[config.mk]
export PLATFORM = ihp-sg13g2
export DESIGN_NAME = wsmac_pe_flat
export DESIGN_NICKNAME = d
export VERILOG_FILES = /design/src/rtl/pe_pkg.sv /design/src/rtl/wsmac_pe_if.sv /design/src/rtl/mac_wt_bank.sv /design/src/rtl/wsmac_pe.sv /design/src/flat_wrapper.sv
export SDC_FILE = /design/constraint.sdc
export NUM_CORES = 1
export LEC_CHECK = 0
export ABC_AREA = 1
export BUFFER_PORTS_ARGS = -buffer_cell sg13g2_buf_2
export CAP_MARGIN = 20
export CORE_MARGIN = 20
export CORE_UTILIZATION = 25
export CTS_CLUSTER_SIZE = 8
export DETAILED_ROUTE_END_ITERATION = 6
export PLACE_DENSITY = 0.43
export SLEW_MARGIN = 5
export SYNTH_ARGS = -nofsm -noshare
export SYNTH_HDL_FRONTEND = slang
export SYNTH_HIERARCHICAL = 1
export SYNTH_SLANG_ARGS = --single-unit
[constraint.sdc]
create_clock -name clk -period 2.74 [get_ports clk]
set_input_delay 0.274 -clock clk [delete_from_list [all_inputs] [get_ports clk]]
set_output_delay 0.274 -clock clk [all_outputs]
set_load 0.005 [all_outputs]
[src/rtl/pe_pkg.sv]
// Shared types and saturating-add helpers for the weight-stationary MAC PE.
package pe_pkg;

    typedef enum logic {
        MODE_UNSIGNED = 1'b0,
        MODE_SIGNED   = 1'b1
    } mac_mode_e;

    localparam int MAX_ACC_W = 64;

    typedef logic [MAX_ACC_W:0] wide_t;

    localparam wide_t W_ONE = wide_t'(1);

    function automatic logic [MAX_ACC_W-1:0] acc_max(
        input logic sgn,
        input int   acc_w
    );
        wide_t lim;
        lim = (W_ONE << (sgn ? acc_w - 1 : acc_w)) - W_ONE;
        return lim[MAX_ACC_W-1:0];
    endfunction

    function automatic logic [MAX_ACC_W-1:0] acc_min(
        input logic sgn,
        input int   acc_w
    );
        return sgn ? ~acc_max(1'b1, acc_w) : '0;
    endfunction

    // Operands arrive already extended to MAX_ACC_W+1 bits; returns {flag, value}.
    function automatic wide_t sat_add(
        input wide_t a,
        input wide_t b,
        input logic  sgn,
        input int    acc_w,
        input logic  sat_en
    );
        wide_t                sum;
        wide_t                hi;
        wide_t                lo;
        logic [MAX_ACC_W-1:0] mn;
        logic                 over;
        logic                 under;
        sum   = a + b;
        hi    = {1'b0, acc_max(sgn, acc_w)};
        mn    = acc_min(sgn, acc_w);
        lo    = {mn[MAX_ACC_W-1], mn};
        over  = sgn ? ($signed(sum) > $signed(hi)) : (sum > hi);
        under = sgn && ($signed(sum) < $signed(lo));
        if (sat_en && over) begin
            return {1'b1, hi[MAX_ACC_W-1:0]};
        end
        if (sat_en && under) begin
            return {1'b1, lo[MAX_ACC_W-1:0]};
        end
        return {1'b0, sum[MAX_ACC_W-1:0]};
    endfunction

endpackage

[src/rtl/wsmac_pe_if.sv]
// Sample, result and weight-chain signals of one MAC PE.
interface wsmac_pe_if #(
    parameter int DATA_W = 8,
    parameter int ACC_W  = 32,
    parameter int SEL_W  = 2
);
    logic              load_en;
    logic [DATA_W-1:0] wt_in;
    logic [DATA_W-1:0] wt_out;
    logic              wt_ready;
    logic [SEL_W-1:0]  wt_sel;
    logic              signed_mode;
    logic              in_valid;
    logic [DATA_W-1:0] data_in;
    logic [ACC_W-1:0]  acc_in;
    logic [DATA_W-1:0] data_out;
    logic [ACC_W-1:0]  acc_out;
    logic              out_valid;
    logic              sat_flag;

    modport master (
        output load_en, wt_in, wt_sel, signed_mode,
        output in_valid, data_in, acc_in,
        input  wt_out, wt_ready, data_out,
        input  acc_out, out_valid, sat_flag
    );

    modport slave (
        input  load_en, wt_in, wt_sel, signed_mode,
        input  in_valid, data_in, acc_in,
        output wt_out, wt_ready, data_out,
        output acc_out, out_valid, sat_flag
    );
endinterface

[src/rtl/mac_wt_bank.sv]
// Stationary weight register file with daisy-chain load and
// a read mux that returns zero for out-of-range indices.
module mac_wt_bank #(
    parameter int DATA_W = 8,
    parameter int NUM_WT = 4,
    parameter int SEL_W  = 2
) (
    input  logic              clk,
    input  logic              rst,
    input  logic              load_en,
    input  logic [DATA_W-1:0] wt_in,
    output logic [DATA_W-1:0] wt_out,
    output logic              wt_ready,
    input  logic [SEL_W-1:0]  rd_sel,
    output logic [DATA_W-1:0] rd_wt
);
    localparam logic [SEL_W-1:0] LAST = SEL_W'(NUM_WT - 1);
    localparam logic [SEL_W-1:0] INC  = SEL_W'(1);

    logic [DATA_W-1:0] bank [NUM_WT];
    logic [SEL_W-1:0]  load_ptr;

    always_ff @(posedge clk or posedge rst) begin
        if (rst) begin
            load_ptr <= '0;
            wt_ready <= 1'b0;
            wt_out   <= '0;
            for (int i = 0; i < NUM_WT; i++) begin
                bank[i] <= '0;
            end
        end else if (load_en) begin
            wt_out <= wt_in;
            for (int i = 0; i < NUM_WT; i++) begin
                if (load_ptr == SEL_W'(i)) begin
                    bank[i] <= wt_in;
                end
            end
            // Last-entry check first so a single-entry bank still sets ready.
            if (load_ptr == LAST) begin
                load_ptr <= '0;
                wt_ready <= 1'b1;
            end else begin
                load_ptr <= load_ptr + INC;
                if (load_ptr == '0) begin
                    wt_ready <= 1'b0;
                end
            end
        end
    end

    always_comb begin
        rd_wt = '0;
        for (int i = 0; i < NUM_WT; i++) begin
            if (rd_sel == SEL_W'(i)) begin
                rd_wt = bank[i];
            end
        end
    end

endmodule

[src/rtl/wsmac_pe.sv]
// Weight-stationary MAC PE: weight bank plus a 2-stage
// multiply / accumulate pipeline with optional saturation.
module wsmac_pe
    import pe_pkg::*;
#(
    parameter int DATA_W   = 8,
    parameter int ACC_W    = 32,
    parameter int NUM_WT   = 4,
    parameter int SATURATE = 1,
    localparam int SEL_W   = (NUM_WT > 1) ? $clog2(NUM_WT) : 1
) (
    input logic       clk,
    input logic       rst,
    wsmac_pe_if.slave pe
);
    localparam int PW = 2 * DATA_W;

    logic [DATA_W-1:0] wt;
    logic              sgn_in;
    logic [PW-1:0]     data_x;
    logic [PW-1:0]     wt_x;
    logic [PW-1:0]     prod;

    logic              s1_valid;
    logic [PW-1:0]     s1_prod;
    logic [ACC_W-1:0]  s1_acc;
    mac_mode_e         s1_mode;
    logic              s1_sgn;

    wide_t             acc_x;
    wide_t             prod_x;
    wide_t             res;
    logic              unused_res;

    logic [DATA_W-1:0] data_q;
    logic [ACC_W-1:0]  acc_q;
    logic              valid_q;
    logic              sat_q;

    mac_wt_bank #(
        .DATA_W (DATA_W),
        .NUM_WT (NUM_WT),
        .SEL_W  (SEL_W)
    ) u_bank (
        .clk      (clk),
        .rst      (rst),
        .load_en  (pe.load_en),
        .wt_in    (pe.wt_in),
        .wt_out   (pe.wt_out),
        .wt_ready (pe.wt_ready),
        .rd_sel   (pe.wt_sel),
        .rd_wt    (wt)
    );

    // Extending both operands to 2*DATA_W makes the low half of one
    // multiplier correct for either signedness.
    assign sgn_in = pe.signed_mode;
    assign data_x = {{DATA_W{sgn_in & pe.data_in[DATA_W-1]}}, pe.data_in};
    assign wt_x   = {{DATA_W{sgn_in & wt[DATA_W-1]}}, wt};
    assign prod   = data_x * wt_x;

    always_ff @(posedge clk or posedge rst) begin
        if (rst) begin
            s1_valid <= 1'b0;
            s1_prod  <= '0;
            s1_acc   <= '0;
            s1_mode  <= MODE_UNSIGNED;
            data_q   <= '0;
        end else if (pe.load_en) begin
            s1_valid <= 1'b0;
            data_q   <= '0;
        end else begin
            data_q   <= pe.data_in;
            s1_valid <= pe.in_valid;
            if (pe.in_valid) begin
                s1_prod <= prod;
                s1_acc  <= pe.acc_in;
                s1_mode <= mac_mode_e'(sgn_in);
            end
        end
    end

    assign s1_sgn = (s1_mode == MODE_SIGNED);

    always_comb begin
        acc_x  = {{(MAX_ACC_W + 1 - ACC_W){s1_sgn & s1_acc[ACC_W-1]}},
                  s1_acc};
        prod_x = {{(MAX_ACC_W + 1 - PW){s1_sgn & s1_prod[PW-1]}},
                  s1_prod};
        res    = sat_add(acc_x, prod_x, s1_sgn, ACC_W, SATURATE != 0);
    end

    assign unused_res = ^res;

    // Stage 2 ignores load_en so an in-flight sample always completes.
    always_ff @(posedge clk or posedge rst) begin
        if (rst) begin
            acc_q   <= '0;
            valid_q <= 1'b0;
            sat_q   <= 1'b0;
        end else begin
            valid_q <= s1_valid;
            if (s1_valid) begin
                acc_q <= res[ACC_W-1:0];
                sat_q <= res[MAX_ACC_W];
            end else begin
                sat_q <= 1'b0;
            end
        end
    end

    assign pe.data_out  = data_q;
    assign pe.acc_out   = acc_q;
    assign pe.out_valid = valid_q;
    assign pe.sat_flag  = sat_q;

endmodule

[src/flat_wrapper.sv]
// flat-port wrapper written by rule: the top's interface ports become plain ports
module wsmac_pe_flat import pe_pkg::*;
#(
    parameter int DATA_W   = 8,
    parameter int ACC_W    = 32,
    parameter int NUM_WT   = 4,
    parameter int SATURATE = 1,
    localparam int SEL_W   = (NUM_WT > 1) ? $clog2(NUM_WT) : 1
)
  (clk, rst, pe_load_en, pe_wt_in, pe_wt_sel, pe_signed_mode, pe_in_valid, pe_data_in, pe_acc_in, pe_wt_out, pe_wt_ready, pe_data_out, pe_acc_out, pe_out_valid, pe_sat_flag);
  wsmac_pe_if #(.DATA_W(DATA_W), .ACC_W(ACC_W), .SEL_W(2)) pe_i ();
  input logic clk;
  input logic rst;
  input wire logic [$bits(pe_i.load_en)-1:0] pe_load_en;
  input wire logic [$bits(pe_i.wt_in)-1:0] pe_wt_in;
  input wire logic [$bits(pe_i.wt_sel)-1:0] pe_wt_sel;
  input wire logic [$bits(pe_i.signed_mode)-1:0] pe_signed_mode;
  input wire logic [$bits(pe_i.in_valid)-1:0] pe_in_valid;
  input wire logic [$bits(pe_i.data_in)-1:0] pe_data_in;
  input wire logic [$bits(pe_i.acc_in)-1:0] pe_acc_in;
  output wire logic [$bits(pe_i.wt_out)-1:0] pe_wt_out;
  output wire logic [$bits(pe_i.wt_ready)-1:0] pe_wt_ready;
  output wire logic [$bits(pe_i.data_out)-1:0] pe_data_out;
  output wire logic [$bits(pe_i.acc_out)-1:0] pe_acc_out;
  output wire logic [$bits(pe_i.out_valid)-1:0] pe_out_valid;
  output wire logic [$bits(pe_i.sat_flag)-1:0] pe_sat_flag;
  assign pe_i.load_en = pe_load_en;
  assign pe_i.wt_in = pe_wt_in;
  assign pe_i.wt_sel = pe_wt_sel;
  assign pe_i.signed_mode = pe_signed_mode;
  assign pe_i.in_valid = pe_in_valid;
  assign pe_i.data_in = pe_data_in;
  assign pe_i.acc_in = pe_acc_in;
  assign pe_wt_out = pe_i.wt_out;
  assign pe_wt_ready = pe_i.wt_ready;
  assign pe_data_out = pe_i.data_out;
  assign pe_acc_out = pe_i.acc_out;
  assign pe_out_valid = pe_i.out_valid;
  assign pe_sat_flag = pe_i.sat_flag;
  wsmac_pe #(.DATA_W(DATA_W), .ACC_W(ACC_W), .NUM_WT(NUM_WT), .SATURATE(SATURATE)) u_core (.clk(clk), .rst(rst), .pe(pe_i));
endmodule
==> results of run 1 <==
[report_power, final]
part / total [mW] / switching (mW) / internal, mW
clock: 2.51 / 0.767 / 1.74
combinational: 6.78 / 3.28 / 3.50
sequential: 3.77 / 0.246 / 3.52
[worst paths after layout]
check / start / to / slack (ns) / depth (start not counted)
setup / recovery: u_core/u_bank/bank[31] / u_core/s1_prod[9] / -0.21 / 36
hold / removal: pe_acc_in[22] / u_core/s1_acc[22] / 0.07 / 3
setup reg to reg: u_core/u_bank/bank[31] / u_core/s1_prod[9] / -0.21 / 36
hold reg to reg: u_core/s1_valid / u_core/pe.out_valid / 0.23 / 0
max in group asynchronous: rst / u_core/pe.data_out[7] / 1.70 / 5
min in group asynchronous: rst / u_core/u_bank/bank[29] / 0.22 / 2
[registers in the layout, summed over array words and instances, names as in the netlist]
signal / flops
u_core/s1_acc: 32
u_core/pe.out_valid: 1
u_core/u_bank/load_ptr: 2
u_core/pe.sat_flag: 1
u_core/s1_mode: 1
u_core/u_bank/bank: 32
u_core/pe.data_out: 8
u_core/s1_valid: 1
u_core/s1_prod: 16
u_core/pe.acc_out: 32
u_core/u_bank/wt_ready: 1
u_core/u_bank/wt_out: 8
[per-layer routing]
layer	vias up	GRT usage	routed length, um
Metal3	80	0.0990	19000
Metal5	-	0	0
Metal1	5593	-	-
Metal4	0	0.00127	676
Metal2	4373	0.143	22600
[worst min-delay path, delay by kind of cell]
| kind | cells | cell delay [ns] |
|---|---|---|
| and+or+nand+nor | 1 | 0.04 |
| buffers and inverters | 1 | 0.06 |
| AOI/OAI and AO/OA | 1 | 0.04 |
[timing repair]
action                     in CTS  in global routing
setup endpoints to repair      35                 40
pin swaps                      38                 54
resized for setup              24                 34
setup buffers                 104                 23
[cells in the mapped netlist, types with 2 or more instances]
master	count
nand2_1	290
nor3_1	10
nand4_1	7
a21oi_1	93
xnor2_1	103
inv_2	3
or2_1	6
a221oi_1	2
and2_1	19
nor3_2	3
buf_2	8
buf_1	20
xor2_1	65
nand2_2	30
buf_8	7
a22oi_1	37
nor2b_2	2
nor2_1	115
mux2_1	26
nand3_1	52
nor2_2	3
a21oi_2	2
buf_4	16
nor2b_1	46
o21ai_1	55
a21o_1	12
nand2b_1	29
inv_1	150
dfrbpq_1	135
inv_4	3
[final cells by class]
cell class | instances | area share
multi-input combinational | 1007 | 0.417
sequential | 135 | 0.277
timing repair buffer | 611 | 0.204
clock buffer | 49 | 0.0630
inverter | 157 | 0.0374
clock inverter | 7 | 0.00160
[metrics by stage]
step                       util  setup TNS, ns  total power, mW  std cells
final                     0.338         -0.830             13.1       1966
after global routing      0.338          -9.80             14.1       1966
after CTS                 0.334          -1.01             13.0       1955
after detailed placement  0.300          -3.66             9.73       1798
after global placement    0.300          -2.97             9.68       1798
after floorplan               -         -0.236             7.80       1350
[logic make-up (layout without fill, tap and decap cells)]
| logic type | after synthesis | count (layout) | share of synthesized area |
|---|---|---|---|
| compound gates | 201 | 201 | 0.109 |
| simple gates | 612 | 612 | 0.275 |
| xor+xnor | 168 | 168 | 0.136 |
| mux | 26 | 26 | 0.0264 |
| flops | 135 | 135 | 0.369 |
| buf+inv | 208 | 824 | 0.0840 |
==> results_dict.tcl, run 1 <==
set metrics [dict create \
    outcome "finished with violations" \
    violations "fanout limit, setup timing" \
    synth_top_flop_cell "dfrbpq_1" \
    numCtsBuffers 49 \
    fin_nets 2016 \
    final_area_sq_um 23900 \
    yosysWarningCount 5 \
    postCtsHoldBufs 0 \
    yosysTopAreaCell "dfrbpq_1" \
    portBuffers 105 \
    powerDensity_nw_per_um2 547 \
    hold_viol_final 0 \
    critPathCaptureType "register" \
    crit_type "reg -> reg" \
    crit_slowest_cell "dfrbpq_2" \
    vias_per_cell 5.11 \
    grt_pass1_wl_um 66400 \
    syn_to_final_growth_pct 33.4 \
    insertion_delay_ns 0.39 \
    fillers 4862 \
    post_drt_wl_per_cell_um 21.5 \
    dp_hpwl_um 33200 \
    rsz0062_at_grt "true" \
    initial_utilization 0.253 \
    ant_nets 0 \
    setup_viol 6 \
    final_cell_mix "buf_1, nand2_1, inv_1" \
    worst_slack_ns -0.213 \
    post-route-period-util 1.08 \
    core_area_sq_um 70700 \
    hp-class "in -> reg" \
    placed_area_sq_um 21200 \
    multi_input_area_sq_um 9960 \
    die_area_sq_um 94600 \
    irDropWorstVdd_v 0.00968 \
    slew_violations 0 \
    cap_violations 0 \
    cts_max_path_buffers 3 \
    routed_wl_um 42300 \
    cp-start-kind "register" \
    cp_max_fo 4 \
    die_w_um 308 \
    path_delay_family "simple AND/OR/NAND/NOR gates" \
    synth_top_area_frac 0.369 \
    cp_common_cell "buf_1" \
    first_pass_iters 4 \
    drt_iter0_markers 332 \
    antenna_found_initial 0 \
    final_common_cell "buf_1" \
    io_pins 106 \
    syn_avg_cell_area_sq_um 13.3 \
    synthCells 1350 \
    ys_types 31 \
    tap_cells 0 \
    vias 10046 \
    synth_area_leaders "dfrbpq_1, nand2_1, xnor2_1, xor2_1, a21oi_1" \
    cts_sinks 135 \
    synth_fp_nets 1405 \
    drc 0 \
    seq_area_sq_um 6620 \
    hold_ws_ns 0.0655 \
    p_leak_nw 3030 \
    grt_usage 0.0597 \
    place_ws_ns -0.611 \
    htree_levels 5 \
    overflow 0 \
    crit_buf_inv 14 \
    required_ns 3.00 \
    finClkSkew_ns 0.0132 \
    cts_tree "done" \
    die_height_um 308 \
    maxSlewHeadroom 0.835 \
    synth-seq-area-share 0.369 \
    synth-seq-cells 135 \
    clkTransAtPathRegs_ns 0.03 \
    tightest_slew_ns 0.414 \
    critical-path-max-stage-delay_ns 0.18 \
    period_needed_ns 2.95 \
    fmax_mhz 339 \
    clock-root-buffer "buf_8" \
    synth_area_sq_um 17900 \
    gp_routability_congestion 0.483 \
    drive_gt1_frac 0.145 \
    drv_fanout 1 \
    rows 70 \
    grt_max_degree 17 \
    grt_pass1_vias 10586 \
    diodes 0 \
    arrival_ns 3.22 \
]
(Power assumes the default switching activity.)
==> run 2, diff against run 1 <==
--- a/config.mk
+++ b/config.mk
@@ -13,6 +13,7 @@
 export CTS_CLUSTER_SIZE = 8
 export DETAILED_ROUTE_END_ITERATION = 6
 export PLACE_DENSITY = 0.43
+export SKIP_LAST_GASP = 1
 export SLEW_MARGIN = 5
 export SYNTH_ARGS = -nofsm -noshare
 export SYNTH_HDL_FRONTEND = slang
==> results_dict.tcl, run 2 (same netlist as run 1, synthesis figures left out) <==
set metrics [dict create \
    dp_hpwl_um 33200 \
    io_pins 106 \
    hp-class "in -> reg" \
    powerDensity_nw_per_um2 546 \
    drive_gt1_frac 0.142 \
    slew_violations 0 \
    final_common_cell "buf_1" \
    outcome "finished with violations" \
    die_area_sq_um 94600 \
    postCtsHoldBufs 0 \
    route.metal4.wl_um 495 \
    cts_sinks 135 \
    use_metal2 0.143 \
    fillers 4864 \
    portBuffers 105 \
    initial_utilization 0.253 \
    final_cell_mix "buf_1, nand2_1, inv_1" \
    overflow 0 \
    cp_common_cell "buf_1" \
    grt_usage 0.0597 \
    post-route-period-util 1.08 \
    rr_startpoint "u_core/s1_acc[1]" \
    gr-max-usage-layer "Metal2" \
    finalPower_mw 13.0 \
    core_area_sq_um 70700 \
    use_metal4 0.00127 \
    cp_max_fo 2 \
    violations "fanout limit, setup timing" \
    min_path_cells 3 \
    drc 0 \
    clock-root-buffer "buf_8" \
    ant_nets 0 \
    period_needed_ns 2.96 \
    irDropWorstVdd_v 0.00958 \
    finClkSkew_ns 0.0122 \
    grt_max_degree 17 \
    vias_per_cell 5.11 \
    reg2reg_depth 37 \
    arrival_ns 3.21 \
    diodes 0 \
    numCtsBuffers 49 \
    holdCritStartpoint "pe_acc_in[22]" \
    final_cells 1966 \
    worst_slack_ns -0.216 \
    metal3_usage 0.0991 \
    p_leak_nw 3030 \
    insertion_delay_ns 0.39 \
    gp_routability_congestion 0.483 \
    r2r_slack_ns -0.22 \
    cp-start-kind "register" \
    fin_util 0.337 \
    drt_iter0_markers 324 \
    dp.cells 1798 \
    rsz0062_at_grt "true" \
    grt_pass1_vias 10588 \
    metal2_length_um 22700 \
    hold_end "u_core/s1_acc[22]" \
    crit_start "u_core/s1_acc[1]" \
    maxSlewHeadroom 0.834 \
    seq_area_sq_um 6620 \
    cts_tree "done" \
    rows 70 \
    first_pass_iters 4 \
    post_drt_wl_per_cell_um 21.5 \
    dr_wl_metal3_um 19000 \
    fin_nets 2016 \
    cts_max_path_buffers 3 \
    crit_type "reg -> reg" \
    grt_pass1_wl_um 66400 \
    clkTransAtPathRegs_ns 0.03 \
    timing.rr.end "u_core/pe.acc_out[1]" \
    syn_to_final_growth_pct 33.2 \
    critPathCaptureType "register" \
    die_height_um 308 \
    place_ws_ns -0.611 \
    multi_input_area_sq_um 9960 \
    required_ns 2.99 \
    routed_wl_um 42300 \
    fmax_mhz 338 \
    critical-path-max-stage-delay_ns 0.18 \
    timing.setup.tns_ns -0.893 \
    die_w_um 308 \
    tightest_slew_ns 0.417 \
    setup_viol 6 \
    cap_violations 0 \
    tap_cells 0 \
    vias 10046 \
    drv_fanout 1 \
    hold_viol_final 0 \
    antenna_found_initial 0 \
    crit_slowest_cell "dfrbpq_1" \
    htree_levels 5 \
]
==> run 2: how the worst max path moves through the flow <==
stage,to,cells past startpoint
2_1_floorplan,u_core/s1_prod[15],31
3_3_place_gp,u_core/s1_prod[15],34
3_5_place_dp,u_core/s1_prod[15],34
4_1_cts,u_core/s1_prod[15],30
5_1_grt,u_core/s1_prod[9],33
6_report,u_core/pe.acc_out[1],37
==> run 2: layout make-up <==
class                   instances  area share
inverters                     157      0.0374
flip-flops and latches        135       0.278
repair buffers                611       0.202
multi-input cells            1007       0.418
clock buffers                  49      0.0631
clock inverters                 7     0.00160
==> run 2: where the power goes <==
part           switching, mW  internal [mW]  total, mW
clock                  0.766           1.74       2.51
combinational           3.27           3.48       6.75
sequential             0.246           3.52       3.77
total                   4.29           8.74       13.0
==> run 2: layer usage <==
metal   vias up  share of wire
Metal1     5594              -
Metal2     4371           0.54
Metal3       81           0.45
Metal4        0          0.012
Metal5        -              0
==> run 2: repair_timing <==
item / 4_1_cts / 5_1_grt
endpoints found under the setup margin: 35 / 40
cloned: 0 / 0
hold endpoints to repair: 0 / 0
gates resized for setup: 22 / 28
pin swaps: 37 / 54
setup buffers: 104 / 23
==> run 2: through the flow <==
| step | instance area [sq um] | hold slack (ns) |
|---|---|---|
| global placement | 21200 | 0.229 |
| detailed placement | 21200 | 0.224 |
| floorplan | 18000 | 0.214 |
| global route | 23800 | 0.00953 |
| CTS | 23600 | 0.0359 |
| finish | 23800 | 0.0626 |
==> run 2: worst max-delay path: cells and delay by family (launching register included) <==
kind	cells	cell delay [ns]
buf+inv	33	2.30
xor+xnor	2	0.21
flops	1	0.18
compound gates	2	0.15
==> run 3, diff against run 2 <==
--- a/config.mk
+++ b/config.mk
@@ -10,9 +10,10 @@
 export CAP_MARGIN = 20
 export CORE_MARGIN = 20
 export CORE_UTILIZATION = 25
+export CTS_CLUSTER_DIAMETER = 60
 export CTS_CLUSTER_SIZE = 8
 export DETAILED_ROUTE_END_ITERATION = 6
-export PLACE_DENSITY = 0.43
+export PLACE_DENSITY = 0.42
 export SKIP_LAST_GASP = 1
 export SLEW_MARGIN = 5
 export SYNTH_ARGS = -nofsm -noshare
==> constraint.sdc (replaced) <==
create_clock -name clk -period 3.2 [get_ports clk]
set_input_delay 0.32 -clock clk [delete_from_list [all_inputs] [get_ports clk]]
set_output_delay 0.32 -clock clk [all_outputs]
set_load 0.005 [all_outputs]
==> results_dict.tcl, run 3 (same netlist as run 1, synthesis figures left out) <==
set metrics [dict create \
    hp-class "in -> reg" \
    powerDensity_nw_per_um2 468 \
    placed_area_sq_um 19900 \
    route.metal4.wl_um 200 \
    final_area_sq_um 21700 \
    drive_gt1_frac 0.149 \
    min_path_cells 3 \
    cts_max_path_buffers 3 \
    crit_slowest_cell "dfrbpq_1" \
    tap_cells 0 \
    metal2_length_um 21400 \
    gp_routability_congestion 0.484 \
    cp-start-kind "register" \
    hold_end "u_core/s1_acc[21]" \
    holdCritStartpoint "pe_acc_in[21]" \
    diodes 0 \
    initial_utilization 0.253 \
    postCtsHoldBufs 0 \
    grt_pass1_vias 9487 \
    setup_viol 0 \
    final_cell_mix "nand2_1, buf_1, inv_1" \
    cts_tree "done" \
    ant_nets 0 \
    critPathCaptureType "register" \
    core_area_sq_um 70700 \
    insertion_delay_ns 0.38 \
    numCtsBuffers 49 \
    routed_wl_um 39700 \
    clock-root-buffer "buf_8" \
    rsz0062_at_grt "true" \
    fin_nets 1746 \
    htree_levels 5 \
    arrival_ns 3.26 \
    io_pins 106 \
    seq_area_sq_um 6620 \
    grt_max_degree 17 \
    drt_iter0_markers 260 \
    vias 9133 \
    cap_violations 0 \
    vias_per_cell 5.39 \
    critical-path-max-stage-delay_ns 0.18 \
    die_area_sq_um 94600 \
    multi_input_area_sq_um 9900 \
    portBuffers 105 \
    drv_fanout 1 \
    reg2reg_depth 29 \
    grt_pass1_wl_um 60900 \
    fillers 4902 \
    cp_max_fo 6 \
    slew_violations 0 \
    clkTransAtPathRegs_ns 0.03 \
    timing.rr.end "u_core/s1_prod[15]" \
    finalPower_mw 10.1 \
    p_leak_nw 3150 \
    cp_common_cell "nand2_2" \
    crit_type "reg -> reg" \
    post_drt_wl_per_cell_um 23.4 \
    final_common_cell "nand2_1" \
    rows 70 \
    antenna_found_initial 0 \
    drc 0 \
    violations "fanout limit" \
    overflow 0 \
    cts_sinks 135 \
    first_pass_iters 4 \
    hold_viol_final 0 \
    rr_startpoint "u_core/u_bank/bank[31]" \
    period_needed_ns 2.99 \
    dp_hpwl_um 32200 \
    r2r_slack_ns 0.21 \
    grt_usage 0.0555 \
    fmax_mhz 334 \
    maxSlewHeadroom 0.851 \
    outcome "finished with violations" \
    tightest_slew_ns 0.373 \
    irDropWorstVdd_v 0.00759 \
    dr_wl_metal3_um 18100 \
    die_height_um 308 \
    finClkSkew_ns 0.00803 \
    required_ns 3.47 \
    die_w_um 308 \
    post-route-period-util 0.935 \
    syn_to_final_growth_pct 21.1 \
]
[run 3: changes by cell type in the layout (fill, tap and decap cells not counted), sizes merged]
| cell | change |
|---|---|
| buf | -270 |
[run 3: report_power, final]
group | switching, mW | internal, mW | total [mW]
registers | 0.220 | 3.01 | 3.23
clock network | 0.657 | 1.49 | 2.15
logic | 2.45 | 2.32 | 4.77
total | 3.33 | 6.82 | 10.1
[run 3: layout make-up]
cell class / instances / area share
multi-input combinational: 1007 / 0.457
clock buffer: 49 / 0.0694
sequential: 135 / 0.305
clock inverter: 7 / 0.00176
inverter: 157 / 0.0412
timing repair buffer: 341 / 0.126
[run 3: worst max-delay path: cells and delay by family (launching register included)]
kind | cells | cell delay (ns)
xor+xnor | 8 | 1.25
compound gates | 1 | 0.17
buf+inv | 1 | 0.03
flops | 1 | 0.18
simple gates | 19 | 1.23
[run 3: through the flow]
stage               setup TNS, ns  utilization  instances  hold slack [ns]  setup slack [ns]
floorplan                       0            -       1350            0.214             0.218
global placement          -0.0549        0.281       1624            0.241           -0.0549
detailed placement         -0.167        0.281       1624            0.237           -0.0954
CTS                             0        0.303       1680           0.0714            0.0905
global route              -0.0547        0.306       1696           0.0764           -0.0547
finish                          0        0.306       1696            0.116             0.207
[run 3: how the worst max path moves through the flow]
stage,to,slack [ns],start,depth (start not counted)
final,u_core/s1_prod[15],0.21,u_core/u_bank/bank[31],29
after global routing,u_core/s1_prod[15],-0.05,u_core/u_bank/bank[29],34
after CTS,u_core/pe.acc_out[9],0.09,u_core/s1_acc[0],32
after detailed placement,u_core/s1_prod[15],-0.1,pe_wt_sel[1],33
after global placement,u_core/s1_prod[15],-0.05,pe_wt_sel[1],32
after floorplan,u_core/s1_prod[15],0.22,pe_wt_sel[1],33
[run 3: per-layer routing]
metal | GRT usage | vias up | part of all wire
Metal2 | 0.131 | 4015 | 0.54
Metal5 | 0 | - | 0.00038
Metal1 | - | 5060 | -
Metal4 | 0 | 9 | 0.0050
Metal3 | 0.0944 | 49 | 0.46
[run 3: repair_timing]
action,4_1_cts,5_1_grt
hold endpoints to repair,0,0
endpoints found under the setup margin,0,36
resized for setup,0,38
setup buffers,0,16
